==> src/rtl/wb_arb_pkg.sv <==
// Shared definitions for the Wishbone DRAM arbiter: FSM states, default bus
// widths matching the interconnect, and an elaboration-time clog2 helper.
package wb_arb_pkg;

    localparam int DEF_AW = 36;
    localparam int DEF_DW = 32;

    typedef enum logic [1:0] {
        ST_IDLE  = 2'd0,
        ST_GRANT = 2'd1,
        ST_ABORT = 2'd2
    } arb_state_t;

    // Ceiling log2; clog2(1) = 0.
    function automatic int clog2(input int value);
        int result;
        int v;
        result = 0;
        v = value - 1;
        while (v > 0) begin
            result = result + 1;
            v = v >> 1;
        end
        return result;
    endfunction

endpackage

==> src/rtl/wb_dram_arbiter_rr_pick.sv <==
// Rotating-priority selector: scans req starting at last+1 (wrapping modulo
// NM) and returns the first requester as both one-hot and encoded index.
module rr_pick
    import wb_arb_pkg::*;
#(
    parameter int NM = 4,
    parameter int IW = clog2(NM)
) (
    input  logic [NM-1:0] req,
    input  logic [IW-1:0] last,
    output logic [NM-1:0] gnt,
    output logic [IW-1:0] idx,
    output logic          any
);

    logic [IW-1:0] pos [NM];

    // Candidate index for each scan step, in priority order.
    always_comb begin
        for (int i = 0; i < NM; i++) begin
            pos[i] = IW'((int'(last) + i + 1) % NM);
        end
    end

    // First requester in scan order wins.
    always_comb begin
        gnt = '0;
        idx = '0;
        any = 1'b0;
        for (int i = 0; i < NM; i++) begin
            if (!any && req[pos[i]]) begin
                any         = 1'b1;
                gnt[pos[i]] = 1'b1;
                idx         = pos[i];
            end
        end
    end

endmodule

==> src/rtl/wb_dram_arbiter.sv <==
// Round-robin arbiter sharing one Wishbone DRAM slave among NM masters.
// A grant is held for the owner's whole cyc window; a watchdog aborts an
// owner whose strobe goes unacknowledged for TIMEOUT cycles.
module wb_dram_arbiter
    import wb_arb_pkg::*;
#(
    parameter int NM      = 4,
    parameter int AW      = DEF_AW,
    parameter int DW      = DEF_DW,
    parameter int TIMEOUT = 1023
) (
    input  logic                   clk_i,
    input  logic                   rst_i,
    input  logic [NM*AW-1:0]       m_adr_i,
    input  logic [NM*DW-1:0]       m_dat_i,
    input  logic [NM*(DW/8)-1:0]   m_sel_i,
    input  logic [NM-1:0]          m_we_i,
    input  logic [NM-1:0]          m_cyc_i,
    input  logic [NM-1:0]          m_stb_i,
    output logic [DW-1:0]          m_dat_o,
    output logic [NM-1:0]          m_ack_o,
    output logic [NM-1:0]          m_err_o,
    output logic [AW-1:0]          s_adr_o,
    output logic [DW-1:0]          s_dat_o,
    output logic [(DW/8)-1:0]      s_sel_o,
    output logic                   s_we_o,
    output logic                   s_cyc_o,
    output logic                   s_stb_o,
    input  logic [DW-1:0]          s_dat_i,
    input  logic                   s_ack_i,
    output logic [NM-1:0]          grant_o,
    output logic                   abort_o
);

    localparam int SW = DW / 8;
    localparam int IW = clog2(NM);
    // Watchdog counter must hold TIMEOUT; keep one bit when disabled.
    localparam int WW = (TIMEOUT > 0) ? clog2(TIMEOUT + 1) : 1;

    arb_state_t    state_q, state_d;
    logic [NM-1:0] grant_d;
    logic [IW-1:0] last_q, last_d;
    logic [WW-1:0] wd_q, wd_d;

    logic [NM-1:0] pick_gnt;
    logic [IW-1:0] pick_idx;
    logic          pick_any;

    logic [AW-1:0] adr_arr [NM];
    logic [DW-1:0] dat_arr [NM];
    logic [SW-1:0] sel_arr [NM];

    logic own_cyc, own_stb, own_we;
    logic in_grant, stalled, expire;

    rr_pick #(
        .NM (NM),
        .IW (IW)
    ) u_pick (
        .req  (m_cyc_i),
        .last (last_q),
        .gnt  (pick_gnt),
        .idx  (pick_idx),
        .any  (pick_any)
    );

    // Unpack the flattened master buses so the owner can be selected by index.
    always_comb begin
        for (int k = 0; k < NM; k++) begin
            adr_arr[k] = m_adr_i[k*AW +: AW];
            dat_arr[k] = m_dat_i[k*DW +: DW];
            sel_arr[k] = m_sel_i[k*SW +: SW];
        end
    end

    // last_q doubles as the owner index while a grant is active.
    assign own_cyc  = m_cyc_i[last_q];
    assign own_stb  = m_stb_i[last_q];
    assign own_we   = m_we_i[last_q];
    assign in_grant = (state_q == ST_GRANT);

    // Address/data lines follow the owner; controls are gated by the grant so
    // that an asynchronous reset drops them without waiting for a clock.
    assign s_adr_o = adr_arr[last_q];
    assign s_dat_o = dat_arr[last_q];
    assign s_sel_o = sel_arr[last_q];
    assign s_cyc_o = in_grant & own_cyc;
    assign s_stb_o = in_grant & own_cyc & own_stb;
    assign s_we_o  = in_grant & own_we;

    // Acks reach the owner only while granted, so late acks are swallowed.
    assign m_dat_o = s_dat_i;
    assign m_ack_o = in_grant ? (grant_o & {NM{s_ack_i}}) : '0;
    assign m_err_o = (state_q == ST_ABORT) ? grant_o : '0;
    assign abort_o = (state_q == ST_ABORT);

    // An ack in the expiry cycle is not a stall, so the ack wins.
    assign stalled = s_stb_o & ~s_ack_i;
    assign expire  = (TIMEOUT != 0) && stalled && (wd_q == WW'(TIMEOUT - 1));

    // Next-state, grant and watchdog update.
    always_comb begin
        state_d = state_q;
        grant_d = grant_o;
        last_d  = last_q;
        wd_d    = '0;
        case (state_q)
            ST_IDLE: begin
                if (pick_any) begin
                    state_d = ST_GRANT;
                    grant_d = pick_gnt;
                    last_d  = pick_idx;
                end
            end
            ST_GRANT: begin
                if (!own_cyc) begin
                    state_d = ST_IDLE;
                    grant_d = '0;
                end else if (expire) begin
                    state_d = ST_ABORT;
                end else if (stalled && (TIMEOUT != 0)) begin
                    wd_d = wd_q + WW'(1);
                end
            end
            ST_ABORT: begin
                state_d = ST_IDLE;
                grant_d = '0;
            end
            default: begin
                state_d = ST_IDLE;
                grant_d = '0;
            end
        endcase
    end

    // State, grant, round-robin pointer and watchdog registers.
    always_ff @(posedge clk_i or posedge rst_i) begin
        if (rst_i) begin
            state_q <= ST_IDLE;
            grant_o <= '0;
            last_q  <= IW'(NM - 1);
            wd_q    <= '0;
        end else begin
            state_q <= state_d;
            grant_o <= grant_d;
            last_q  <= last_d;
            wd_q    <= wd_d;
        end
    end

endmodule

==> config.mk <==
export PLATFORM = ihp-sg13g2
export DESIGN_NAME = wb_dram_arbiter
export DESIGN_NICKNAME = d
export VERILOG_FILES = /design/src/rtl/wb_arb_pkg.sv /design/src/rtl/wb_dram_arbiter_rr_pick.sv /design/src/rtl/wb_dram_arbiter.sv
export SDC_FILE = /design/constraint.sdc
export NUM_CORES = 1
export LEC_CHECK = 0
export ABC_AREA = 1
export BUFFER_PORTS_ARGS = -buffer_cell sg13g2_buf_2
export CAP_MARGIN = 20
export CORE_MARGIN = 20
export CORE_UTILIZATION = 30
export CTS_CLUSTER_DIAMETER = 200
export DETAILED_ROUTE_END_ITERATION = 10
export HOLD_SLACK_MARGIN = 0.1
export PLACE_DENSITY = 0.72
export REMOVE_ABC_BUFFERS = 1
export SLEW_MARGIN = 10
export SYNTH_ARGS = -nofsm -noshare
export SYNTH_HDL_FRONTEND = slang
export SYNTH_SLANG_ARGS = --single-unit
==> constraint.sdc <==
create_clock -name clk_i -period 1.24 [get_ports clk_i]
set_clock_uncertainty 0.1 [all_clocks]
set_input_delay 0.062 -clock clk_i [delete_from_list [all_inputs] [get_ports clk_i]]
set_output_delay 0.062 -clock clk_i [all_outputs]
set_load 0.01 [all_outputs]
* Word-level counts from Yosys, hierarchy flattened
Index checks and enable logic that the tools add are counted.
** Operators by class
- Reduce and logical (&&, ||, !) cells :: 15
- Equality and inequality tests :: 6
- Mux-type cells :: 56
- Add/sub/neg operators :: 7
- $lt $le $gt $ge :: 10
- Bitwise logic cells :: 10
** Operator list (count)
- binary-select mux 36 bit (select 2 bit) :: 1
- two-way mux 36 bit :: 2
- binary-select mux 32 bit (select 2 bit) :: 1
- two-way mux 32 bit :: 2
- two-way mux 10 bit :: 4
- two-way mux 4 bit :: 10
- < comparator 2 x 3 -> 1 bit, second input constant :: 5
- two-way mux 1 bit :: 15
- binary-select mux 1 bit (select 2 bit) :: 7
- two-way mux 2 bit :: 7
- OR 4 bit :: 3
- adder 10 x 1 -> 10 bit, second input constant :: 1
- adder 2 bit, second input constant :: 5
- == test 10 bit, second input constant :: 1
- binary-select mux 4 bit (select 2 bit) :: 1
- demux 1 bit (select 2 bit) :: 4
- greater-or-equal comparator 2 x 1 -> 1 bit, second input constant :: 4
- logical AND 1 bit :: 8
- one-hot mux 4 bit (2 select lines) :: 1
- AND reduction 2 bit :: 3
- AND 1 bit :: 4
- AND 4 bit :: 1
- inequality test 2 bit, second input constant :: 2
- one-hot mux 2 bit (2 select lines) :: 1
- other kinds (9) :: 11
** Storage, ports and cells
- Register bits after elaboration :: 18
- Input bits :: 335
- Logic and storage cells :: 108
- Output and inout bits :: 120

* Depth between registers and ports, before layout
Gate-level depths: netlist (run 1).
- Word-level depth :: 15
- Mapped depth :: 13
- Gate-level depth less buffers :: 12

* By module
Synthesis (run 1) repeated with hierarchy kept, for this count alone.
** Second synthesis, totals
- Cell total of the unflattened synthesis :: 662
- Area total of the unflattened synthesis :: 6389.4 um^2
** Modules (own cells, without submodules)
- wb_dram_arbiter :: seq. area each 881.8 um^2, times used 1, area each 5694.5 um^2, cells each 580
- rr_pick :: seq. area each 0.0 um^2, times used 1, area each 694.9 um^2, cells each 82

* Worst setup path before layout (run 1)
Ideal clock, no wire load.
- Path type :: register to register
- Start point :: register last_q[0]
- End point :: register wd_q[9]
- Stages on the path, launching flop included :: 11
- Setup time :: 0.125 ns
- Buffers on the path :: 2
- Arrival :: 0.961 ns
- Required time :: 1.015 ns
- Path slack :: 0.053 ns
- Clock period less this slack :: 1.187 ns
- Path through :: dfrbpq_1 > buf_8 > nand2_1 > nand3_1 > nand2_2 > nor2_2 > inv_2 > nor2_2 > nand3b_1 > buf_4 > nor3_2
** On the way
- Longest elaborated chain between the ends :: 9
- Elaborated cells between the ends (all ways) :: 12
- Those cells by class :: mux (8); bitwise (3); reduce/logical (1)
** Ends and longest elaborated chain
- from (decl) :: RTL line wb_dram_arbiter.sv:42 : logic [IW-1:0] last_q, last_d;
- from (signal assigned) :: RTL line wb_dram_arbiter.sv:141 : last_q <= IW'(NM - 1);
- from (signal assigned) :: RTL line wb_dram_arbiter.sv:146 : last_q <= last_d;
- binary-select mux 1 bit (select 2 bit) * :: RTL line wb_dram_arbiter.sv:77 : assign own_cyc = m_cyc_i[last_q];
- two-way mux 1 bit (implied by the code) * :: RTL line wb_dram_arbiter.sv:77
- AND 1 bit *
- net s_cyc_o :: RTL line wb_dram_arbiter.sv:27 : output logic s_cyc_o,
- AND 1 bit * :: RTL line wb_dram_arbiter.sv:88 : assign s_stb_o = in_grant & own_cyc & own_stb;
- net s_stb_o :: RTL line wb_dram_arbiter.sv:28 : output logic s_stb_o,
- AND 1 bit * :: RTL line wb_dram_arbiter.sv:98 : assign stalled = s_stb_o & ~s_ack_i;
- two-way mux 10 bit / logical AND 1 bit (equally long branches) :: RTL line wb_dram_arbiter.sv:121, wb_dram_arbiter.sv:99
- two-way mux 10 bit * :: RTL line wb_dram_arbiter.sv:119 : end else if (expire) begin
- two-way mux 10 bit * :: RTL line wb_dram_arbiter.sv:116 : if (!own_cyc) begin
- two-way mux 10 bit * :: RTL line wb_dram_arbiter.sv:107 : case (state_q)
- net wd_d[9] :: RTL line wb_dram_arbiter.sv:43 : logic [WW-1:0] wd_q, wd_d;
- to (signal assigned) :: RTL line wb_dram_arbiter.sv:147 : wd_q <= wd_d;
- to (decl) :: RTL line wb_dram_arbiter.sv:43
Mark *: on every way through the listed nets, which the timed path passes. The rest lies on a longest branch. The select of a mux whose other input is x is not followed.
A chain may end at the register's enable or synchronous reset.

* Worst setup path in the final report (run 1)
- Start point :: register last_q[0]
- End point :: register grant_o[3]
** On the way
- Longest elaborated chain between the ends :: 15
- Elaborated cells between the ends (all ways) :: 58
- Those cells by class :: add/sub (6); order compare (8); eq/ne (2); mux (28); bitwise (3); reduce/logical (11)
** Ends and longest elaborated chain
- branches (longest 15 deep; another with < comparator 2 x 3 -> 1 bit)
- to (signal assigned) :: RTL line wb_dram_arbiter.sv:145 : grant_o <= grant_d;
- to (decl) :: RTL line wb_dram_arbiter.sv:31 : output logic [NM-1:0] grant_o,
Several ways; the timed one is not identified. The select of a mux whose other input is x is not followed.

==> out/results.tsv, run 1 <==
stage	metric	value	unit
hold_path	hold_sp	m_cyc_i[2]	
worst_setup_path	Worst Reg2Reg Path Length in Cells	13	
job	Max-cap violations	0	
worst_setup_path	worst r2r src	last_q[0]$_DFFE_PP1P_	
power_and_ir_drop	peak supply drop	34.89	mV
placement	gpl congestion	0.7574	
finish	Area Overhead vs Synth	107.0	%
finish	layout cell share with drive strength beyond 1	0.5334	
worst_setup_path	critical path class	reg2reg	
grt	initial antenna violation count	6	
synth	FF+latch count, synth	18	
synth	share of the synthesized area in the top cell type	0.3540	
synth	post-synth top area cell	nand2_1	
cts	clock buffer depth	2	
power_and_ir_drop	Final Total Pwr	9.801	mW
synth	Synth cell types	28	
worst_setup_path	CP Cell Sequence	buf_8 > inv_8 > nand2_2 > buf_1 > nand2_2 > nand2_2 > nand3_1 > buf_1 > nor3_1 > nor2_1 > nand2_1 > nand2_1 > nand2_1	
timing	max-fanout violation count	0	
placement	HPWL after detailed placement	29440	µm
grt	GR peak layer	Metal2	
timing	fin. max-slew vios	0	
timing	fmax	0.7457	GHz
timing	Hold Fails Final Rpt	0	
worst_setup_path	worst path buffer plus inverter count	4	
cts	TritonCTS clock tree	done	
synth	Syn Std Cell Area	5518	µm²
placement	dpl ws	-0.09960	ns
synth	synth warn	1	
floorplan	Die Area	30840	µm²
grt	first-pass GRT wire length	48460	µm
cts	worst skew pair latency	0.18	ns
power_and_ir_drop	Static Leak	508.8	nW
cts	Clock Tree Root	buf_4	
worst_setup_path	crit path capture type	flip-flop	
floorplan	io pins	455	
floorplan	Die H	175.6	µm
floorplan	Site Rows	35	
worst_setup_path	CP peak stage delay	0.25	ns
synth	Syn Area/Cell	9.680	µm²
synth	top cells by area, synth	nand2_1 (35%), dfrbpq_1 (16%), a22oi_1 (11%)	
detailed_routing	DR WL/cell	34.49	µm
cts	clock sinks	18	
timing	Worst-Margin Slew	0.2754	ns
floorplan	# Taps	0	
worst_setup_path	Required @ worst endpoint	1.21	ns
grt	Overall Global Routing Usage	0.1490	
synth	Most used DFF post-synth	dfrbpq_1	
placement	port buffer count	390	
worst_setup_path	worst r2r dst	grant_o[3]$_DFFE_PP0P_	
detailed_routing	post-detailed-routing wire length	36250	µm
floorplan	CORE AREA	17910	µm²
worst_setup_path	WP data arrival	1.31	ns
detailed_routing	Vias/cell	5.602	
hold_path	hold depth	7	
grt	GR Layer Usage Metal4	0.03312	
synth	Seq/Total Area, Yosys	0.1599	
timing	Max-slew headroom	0.8902	
hold_path	hold crit path type	in2reg	
grt	Metal2 Use GR	0.3309	
grt	total gr overflow	0	
synth	synth cell count leaders	nand2_1 (269), buf_1 (61), a22oi_1 (56), nand4_1 (46), nor2_1 (24)	
timing	min Tclk post-route	1.341	ns
status	failing checks	setup timing	
timing	RSZ-0062 raised after global routing	true	
worst_setup_path	Slowest-stage cell, CP	dfrbpq_2	
detailed_routing	# DRC	0	
detailed_routing	antenna-violating nets left	0	
timing	Final setup viols	75	
status	outcome	finished with violations	
worst_setup_path	delay-heaviest family, CP	simple AND/OR/NAND/NOR gates	
cts	H-tree depth	2	
finish	Layout Cells excl Fill	1051	
detailed_routing	Iter 0 DRT Violations	372	
grt	Metal3 global-route usage	0.2369	
timing	PnR worst setup slack	-0.1011	ns
worst_setup_path	R2R Setup Slk	-0.10	ns
placement	dpl cells	986	
floorplan	initial core utilization	0.3081	
cts	clock-pin slew on the worst setup and hold paths	0.04	ns
synth	cells after synthesis	570	
timing	fin crit share	1.081	
finish	fin nets	1383	
grt	vias in the first global route	5713	
synth	count leader, synth	nand2_1	
detailed_routing	DR vias	5888	
power_and_ir_drop	power density cells	858.1	nW/µm²
worst_setup_path	startpoint types	flip-flop	
detailed_routing	TritonRoute pass-1 iters	5	
grt	largest net degree at the start of global routing	9	
floorplan	Die W	175.6	µm
worst_setup_path	maximum fanout along the worst path	6	
cts	CTS Buf Count	5	
hold_path	worst hold endpoint	grant_o[2]$_DFFE_PP0P_	
-- power breakdown --
part	switching, mW	internal (mW)
clock	0.129	0.153
sequential	0.0876	0.941
combinational	4.03	4.46
total	4.24	5.56
-- cells in the final DEF, fill, tap and decap left out, drive strengths merged --
master,synthesis,final
xor2,2,2
a22oi,56,56
a21o,1,1
o21ai,2,2
inv,26,28
buf,69,511
nand3b,1,1
nor4,1,1
nor2b,5,5
antennanp,0,3
nor2,29,29
nand2,276,276
nand4,46,46
a21oi,5,5
dfrbpq,18,18
nor3,15,15
nand3,14,14
xnor2,1,1
and2,2,2
nand2b,1,1
dlygate4sd3,0,34
-- timing repair --
item,CTS,global route
hold endpoints to repair,37,0
endpoints found under the setup margin,90,93
gates resized for setup,83,96
gates cloned,0,0
hold buffers,34,0
setup buffers,9,17
pin swaps,40,49
-- routing by layer --
layer,wire [µm],up-vias
Metal1,-,2854
Metal4,3746,24
Metal2,15710,2679
Metal5,440,-
Metal3,16360,331
-- flip-flops by register name (all words and copies together), names as in the netlist --
register,flops
state_q,2
last_q,2
grant_o,4
wd_q,10
-- worst max path at each step --
stage	to	start	cells after the start
2_1_floorplan	wd_q[9]$_DFF_PP0_	last_q[0]$_DFFE_PP1P_	7
3_3_place_gp	s_adr_o[14]	last_q[0]$_DFFE_PP1P_	8
3_5_place_dp	s_adr_o[14]	last_q[0]$_DFFE_PP1P_	8
4_1_cts	wd_q[1]$_DFF_PP0_	last_q[0]$_DFFE_PP1P_	10
5_1_grt	wd_q[4]$_DFF_PP0_	last_q[0]$_DFFE_PP1P_	10
6_report	grant_o[3]$_DFFE_PP0P_	last_q[0]$_DFFE_PP1P_	13
-- final cells by class --
class                           instances  area (µm²)
Sequential cell                        18       885.4
Clock buffer                            5       72.58
Antenna cell                            3       16.33
Fill cell                            1029        6486
Clock inverter                          2       10.89
Timing Repair Buffer                  540        6134
Inverter                               26       163.3
Multi-Input combinational cell        457        4139
-- tightest hold or removal path: cells and delay by family --
kind | cells | cell delay (ns)
buffers and inverters | 1 | 0.09
AND/OR/NAND/NOR | 5 | 0.25
AO/OA/AOI/OAI | 1 | 0.05
-- cell families (layout without fill, tap and decap cells) --
logic type      after synthesis  count (layout)  synth area share
buf+inv                      95             573            0.1313
simple gates                390             390            0.5770
flops                        18              18            0.1599
compound gates               64              64            0.1240
xor+xnor                      3               3          0.007895
other cells                   0               3                 0
-- per-stage QoR --
step                      instance area, µm²  setup TNS, ns    util  hold slack [ns]
after detailed placement                9402         -2.463  0.5250          0.02418
after CTS                              10660         -2.360  0.5953           0.1889
after global placement                  9402         -1.469  0.5250          0.02418
after floorplan                         4953         -99.38       -          0.02400
after global routing                   11420         -8.895  0.6378           0.2264
final                                  11420         -2.681  0.6378           0.2053
Power figures use the tool's default switching activity.
==> run 2, diff against run 1 <==
Settings changed: PLACE_DENSITY 0.72 to 0.68, SYNTH_HIERARCHICAL set to 1.
==> run 2 against run 1 <==
  * The run still ends with setup timing unresolved
  * Sequential share of layout area decreased by 0.30 points
  * First-iteration DRC count increased by 4.6%
  * Largest power group unchanged
  * Highest routed layer unchanged
  * Combinational power about the same
  * Die area increased by 12%
  * Largest cell class unchanged
  * Design area increased by 3.9%
  * Sequential power decreased by 5%
  * Hold slack got worse by 0.018 ns
==> out/results.tsv, run 2 <==
stage	metric	value	unit	change
finish	largest reg by FF count	wd_q		
synth	simple-gate share of the synthesized area	0.3663		-0.2107
synth	XOR/XNOR Fraction of Synth Area	0.006815		-0.001080
synth	proportion of synthesized area in mux cells	0		unchanged
cts	clock buffer depth	2		unchanged
floorplan	Die Area	34580	µm²	+12%
job	Max-cap violations	0		unchanged
power_and_ir_drop	Reg power frac	0.099		-0.006
finish	Layout Cells excl Fill	1149		+9.3%
floorplan	Site Rows	37		+5.7%
placement	dpl ws	-0.1562	ns	-0.05658 ns
placement	gpl congestion	0.6862		-9.4%
cts	H-tree depth	2		unchanged
cts	TritonCTS clock tree	done		
worst_setup_path	worst r2r src	last_q[0]$_DFFE_PP1P_		
synth	count leader, synth	nand2_1		
grt	initial antenna violation count	8		+2
worst_setup_path	crit path capture type	flip-flop		
cts	CTS Buf Count	5		unchanged
cts	clock sinks	18		unchanged
detailed_routing	Vias/cell	5.624		+0.39%
worst_setup_path	Setup crit start	last_q[0]$_DFFE_PP1P_		
finish	Core Util, Final	0.5832		-0.05461
timing	Final setup viols	25		-67%
hold_path	hold crit path type	reg2reg		
power_and_ir_drop	Power Internal	5.257	mW	-5.4%
synth	Synth cell types	29		+3.6%
finish	Area Overhead vs Synth	85.58	%	
grt	total gr overflow	0		unchanged
synth	complex-gate fraction of the synthesized area	0.3480		+0.2240
synth	share of the synthesized area in the top cell type	0.2144		-0.1396
power_and_ir_drop	power density cells	834.2	nW/µm²	-2.8%
status	failing checks	setup timing		
timing	fin crit share	1.075		-0.006608
timing	min Tclk post-route	1.333	ns	-0.008195 ns
floorplan	Die H	186.0	µm	+5.9%
floorplan	# Taps	0		unchanged
detailed_routing	# DRC	0		unchanged
finish	fin nets	1479		+6.9%
detailed_routing	DR WL/cell	31.58	µm	-8.5%
floorplan	io pins	455		unchanged
worst_setup_path	maximum fanout along the worst path	8		+2
worst_setup_path	R2R Setup Slk	-0.09	ns	about the same
synth	FF+latch count, synth	18		unchanged
synth	post-synth top area cell	a21oi_1		
detailed_routing	TritonRoute pass-1 iters	4		-1
status	outcome	finished with violations		
worst_setup_path	startpoint types	flip-flop		
hold_path	hold_sp	wd_q[0]$_DFF_PP0_		
worst_setup_path	critical path class	reg2reg		
detailed_routing	post-detailed-routing wire length	36280	µm	about the same
synth	Seq/Total Area, Yosys	0.1380		-0.02187
timing	RSZ-0062 raised after global routing	true		
finish	register area	883.6	µm²	-0.20%
synth	synth cell count leaders	nand2_1 (187), a21oi_1 (151), buf_1 (80), a22oi_1 (72), nor2_1 (32)		
finish	max reg flops	10		unchanged
grt	first-pass GRT wire length	48500	µm	about the same
synth	largest family of logic cells by synthesized area	simple AND/OR/NAND/NOR gates		
timing	max-fanout violation count	0		unchanged
floorplan	Die W	186.0	µm	+5.9%
synth	synth warn	4		+3
timing	Fin Hold WS	0.1876	ns	-0.01769 ns
detailed_routing	antenna-violating nets left	0		unchanged
timing	Hold Fails Final Rpt	0		unchanged
finish	layout cell share with drive strength beyond 1	0.4615		-0.07186
timing	Max-slew headroom	0.9075		+0.01738
synth	Most used DFF post-synth	dfrbpq_1		
placement	dpl cells	1088		+10%
power_and_ir_drop	peak supply drop	17.57	mV	-50%
worst_setup_path	Required @ worst endpoint	1.15	ns	-0.06 ns
power_and_ir_drop	Sw Share	0.4688		+0.03578
cts	worst skew pair latency	0.14	ns	-0.04 ns
power_and_ir_drop	Static Leak	622.2	nW	+22%
cts	clock-pin slew on the worst setup and hold paths	0.03	ns	about the same
finish	area taken by multi-input logic gates	4692	µm²	+13%
finish	Fillers	1218		+18%
synth	cells after synthesis	662		+16%
timing	fin. max-slew vios	0		unchanged
placement	HPWL after detailed placement	29470	µm	+0.12%
synth	Syn Area/Cell	9.656	µm²	-0.25%
finish	most frequent cells in the layout	buf_2 (417), nand2_1 (177), a21oi_1 (150)		
timing	Worst-Margin Slew	0.2319	ns	-0.04357 ns
finish	most common cell after layout, fill and taps aside	buf_2		
cts	Clock Tree Root	buf_8		
finish	Largest regs	wd_q x10, grant_o x4		
power_and_ir_drop	Gate power share	0.854		-0.012
floorplan	CORE AREA	20340	µm²	+14%
synth	Syn Std Cell Area	6392	µm²	+16%
grt	Overall Global Routing Usage	0.1319		-0.01712
grt	largest net degree at the start of global routing	9		unchanged
floorplan	initial core utilization	0.3142		+0.006140
detailed_routing	Iter 0 DRT Violations	389		+4.6%
detailed_routing	DR vias	6462		+9.7%
power_and_ir_drop	NetSw	4.639	mW	+9.3%
timing	fmax	0.7503	GHz	+0.61%
worst_setup_path	WP data arrival	1.24	ns	-0.07 ns
timing	PnR worst setup slack	-0.09286	ns	+0.008195 ns
timing	Setup TNS	-0.6499	ns	+2.032 ns
grt	vias in the first global route	6085		+6.5%
placement	port buffer count	390		unchanged
power_and_ir_drop	Clk pwr share	0.046		+0.017
synth	top cells by area, synth	a21oi_1 (21%), nand2_1 (21%), dfrbpq_1 (14%)		
## run 2: cell types whose count changed in the layout (fill, tap and decap cells not counted), moves of 10 or more
cell and delta:
inv_1 +10, buf_2 +11, buf_16 -11, a22oi_1 +16, nand2_1 -44, buf_1 +15, nand2_2 -34, nand4_1 -42
nor2_1 +12, a21oi_1 +146
## run 2: power groups by stage
| stage | Combinational, mW | Sequential [mW] | Clock (mW) |
|---|---|---|---|
| CTS | 7.57 | 0.982 | 0.468 |
| global route | 9.11 | 0.988 | 0.494 |
| finish | 8.46 | 0.982 | 0.458 |
| global placement | 6.71 | 0.974 | 0 |
| detailed placement | 6.74 | 0.978 | 0 |
| floorplan | 2.92 | 1.30 | 0 |
## run 2: final timing paths
kind / endpoint / cells after the start
max: grant_o[1]$_DFFE_PP0P_ / 15
min: wd_q[0]$_DFF_PP0_ / 1
max reg2reg: grant_o[1]$_DFFE_PP0P_ / 15
min reg2reg: wd_q[0]$_DFF_PP0_ / 1
max in group asynchronous: last_q[1]$_DFFE_PP1P_ / 4
min in group asynchronous: wd_q[8]$_DFF_PP0_ / 3
## run 2: final cells by class
| type | count | share of cell area |
|---|---|---|
| Inverter | 36 | 0.01958 |
| Timing Repair Buffer | 560 | 0.4972 |
| Antenna cell | 5 | 0.002294 |
| Clock buffer | 5 | 0.009942 |
| Sequential cell | 18 | 0.07449 |
| Clock inverter | 2 | 0.0009177 |
| Multi-Input combinational cell | 523 | 0.3955 |
## run 2: timing repair
item / 4_1_cts / 5_1_grt
setup endpoints to repair: 91 / 92
hold buffers: 34 / 0
endpoints found under the hold margin: 35 / 0
setup buffers: 9 / 10
resized for setup: 82 / 68
pin swaps: 8 / 24
## run 2: worst max-delay path, cell delays in order, from the launching register on
cell	delay (ns)
dfrbpq_2	0.21
inv_8	0.05
inv_8	0.04
buf_8	0.07
nand2_2	0.04
nand2_2	0.06
nand2_2	0.04
nand2_2	0.08
buf_1	0.10
nor2_2	0.09
nor2_1	0.05
nor2_1	0.07
nor2_1	0.05
nand2_1	0.03
inv_1	0.04
o21ai_1	0.08
## run 2: cells by family after synthesis
family                 after synthesis
AO/OA/AOI/OAI                      231
XOR/XNOR                             3
buffers and inverters              121
flip-flops                          18
AND/OR/NAND/NOR                    289
## run 2: routing by layer
| layer | routed length, µm | vias to the layer above | global-route usage | part of all wire |
|---|---|---|---|---|
| Metal4 | 2035 | 12 | 0.008642 | 0.056 |
| Metal3 | 17530 | 298 | 0.2224 | 0.48 |
| Metal5 | 293 | - | 0.005353 | 0.0081 |
| Metal2 | 16420 | 2942 | 0.2993 | 0.45 |
| Metal1 | - | 3210 | - | - |
## run 2: metrics by stage
step | total power, mW | instance area (µm²)
4_1_cts | 9.015 | 11350
5_1_grt | 10.59 | 11860
3_5_place_dp | 7.716 | 10190
3_3_place_gp | 7.684 | 10190
6_report | 9.896 | 11860
2_1_floorplan | 4.225 | 5717
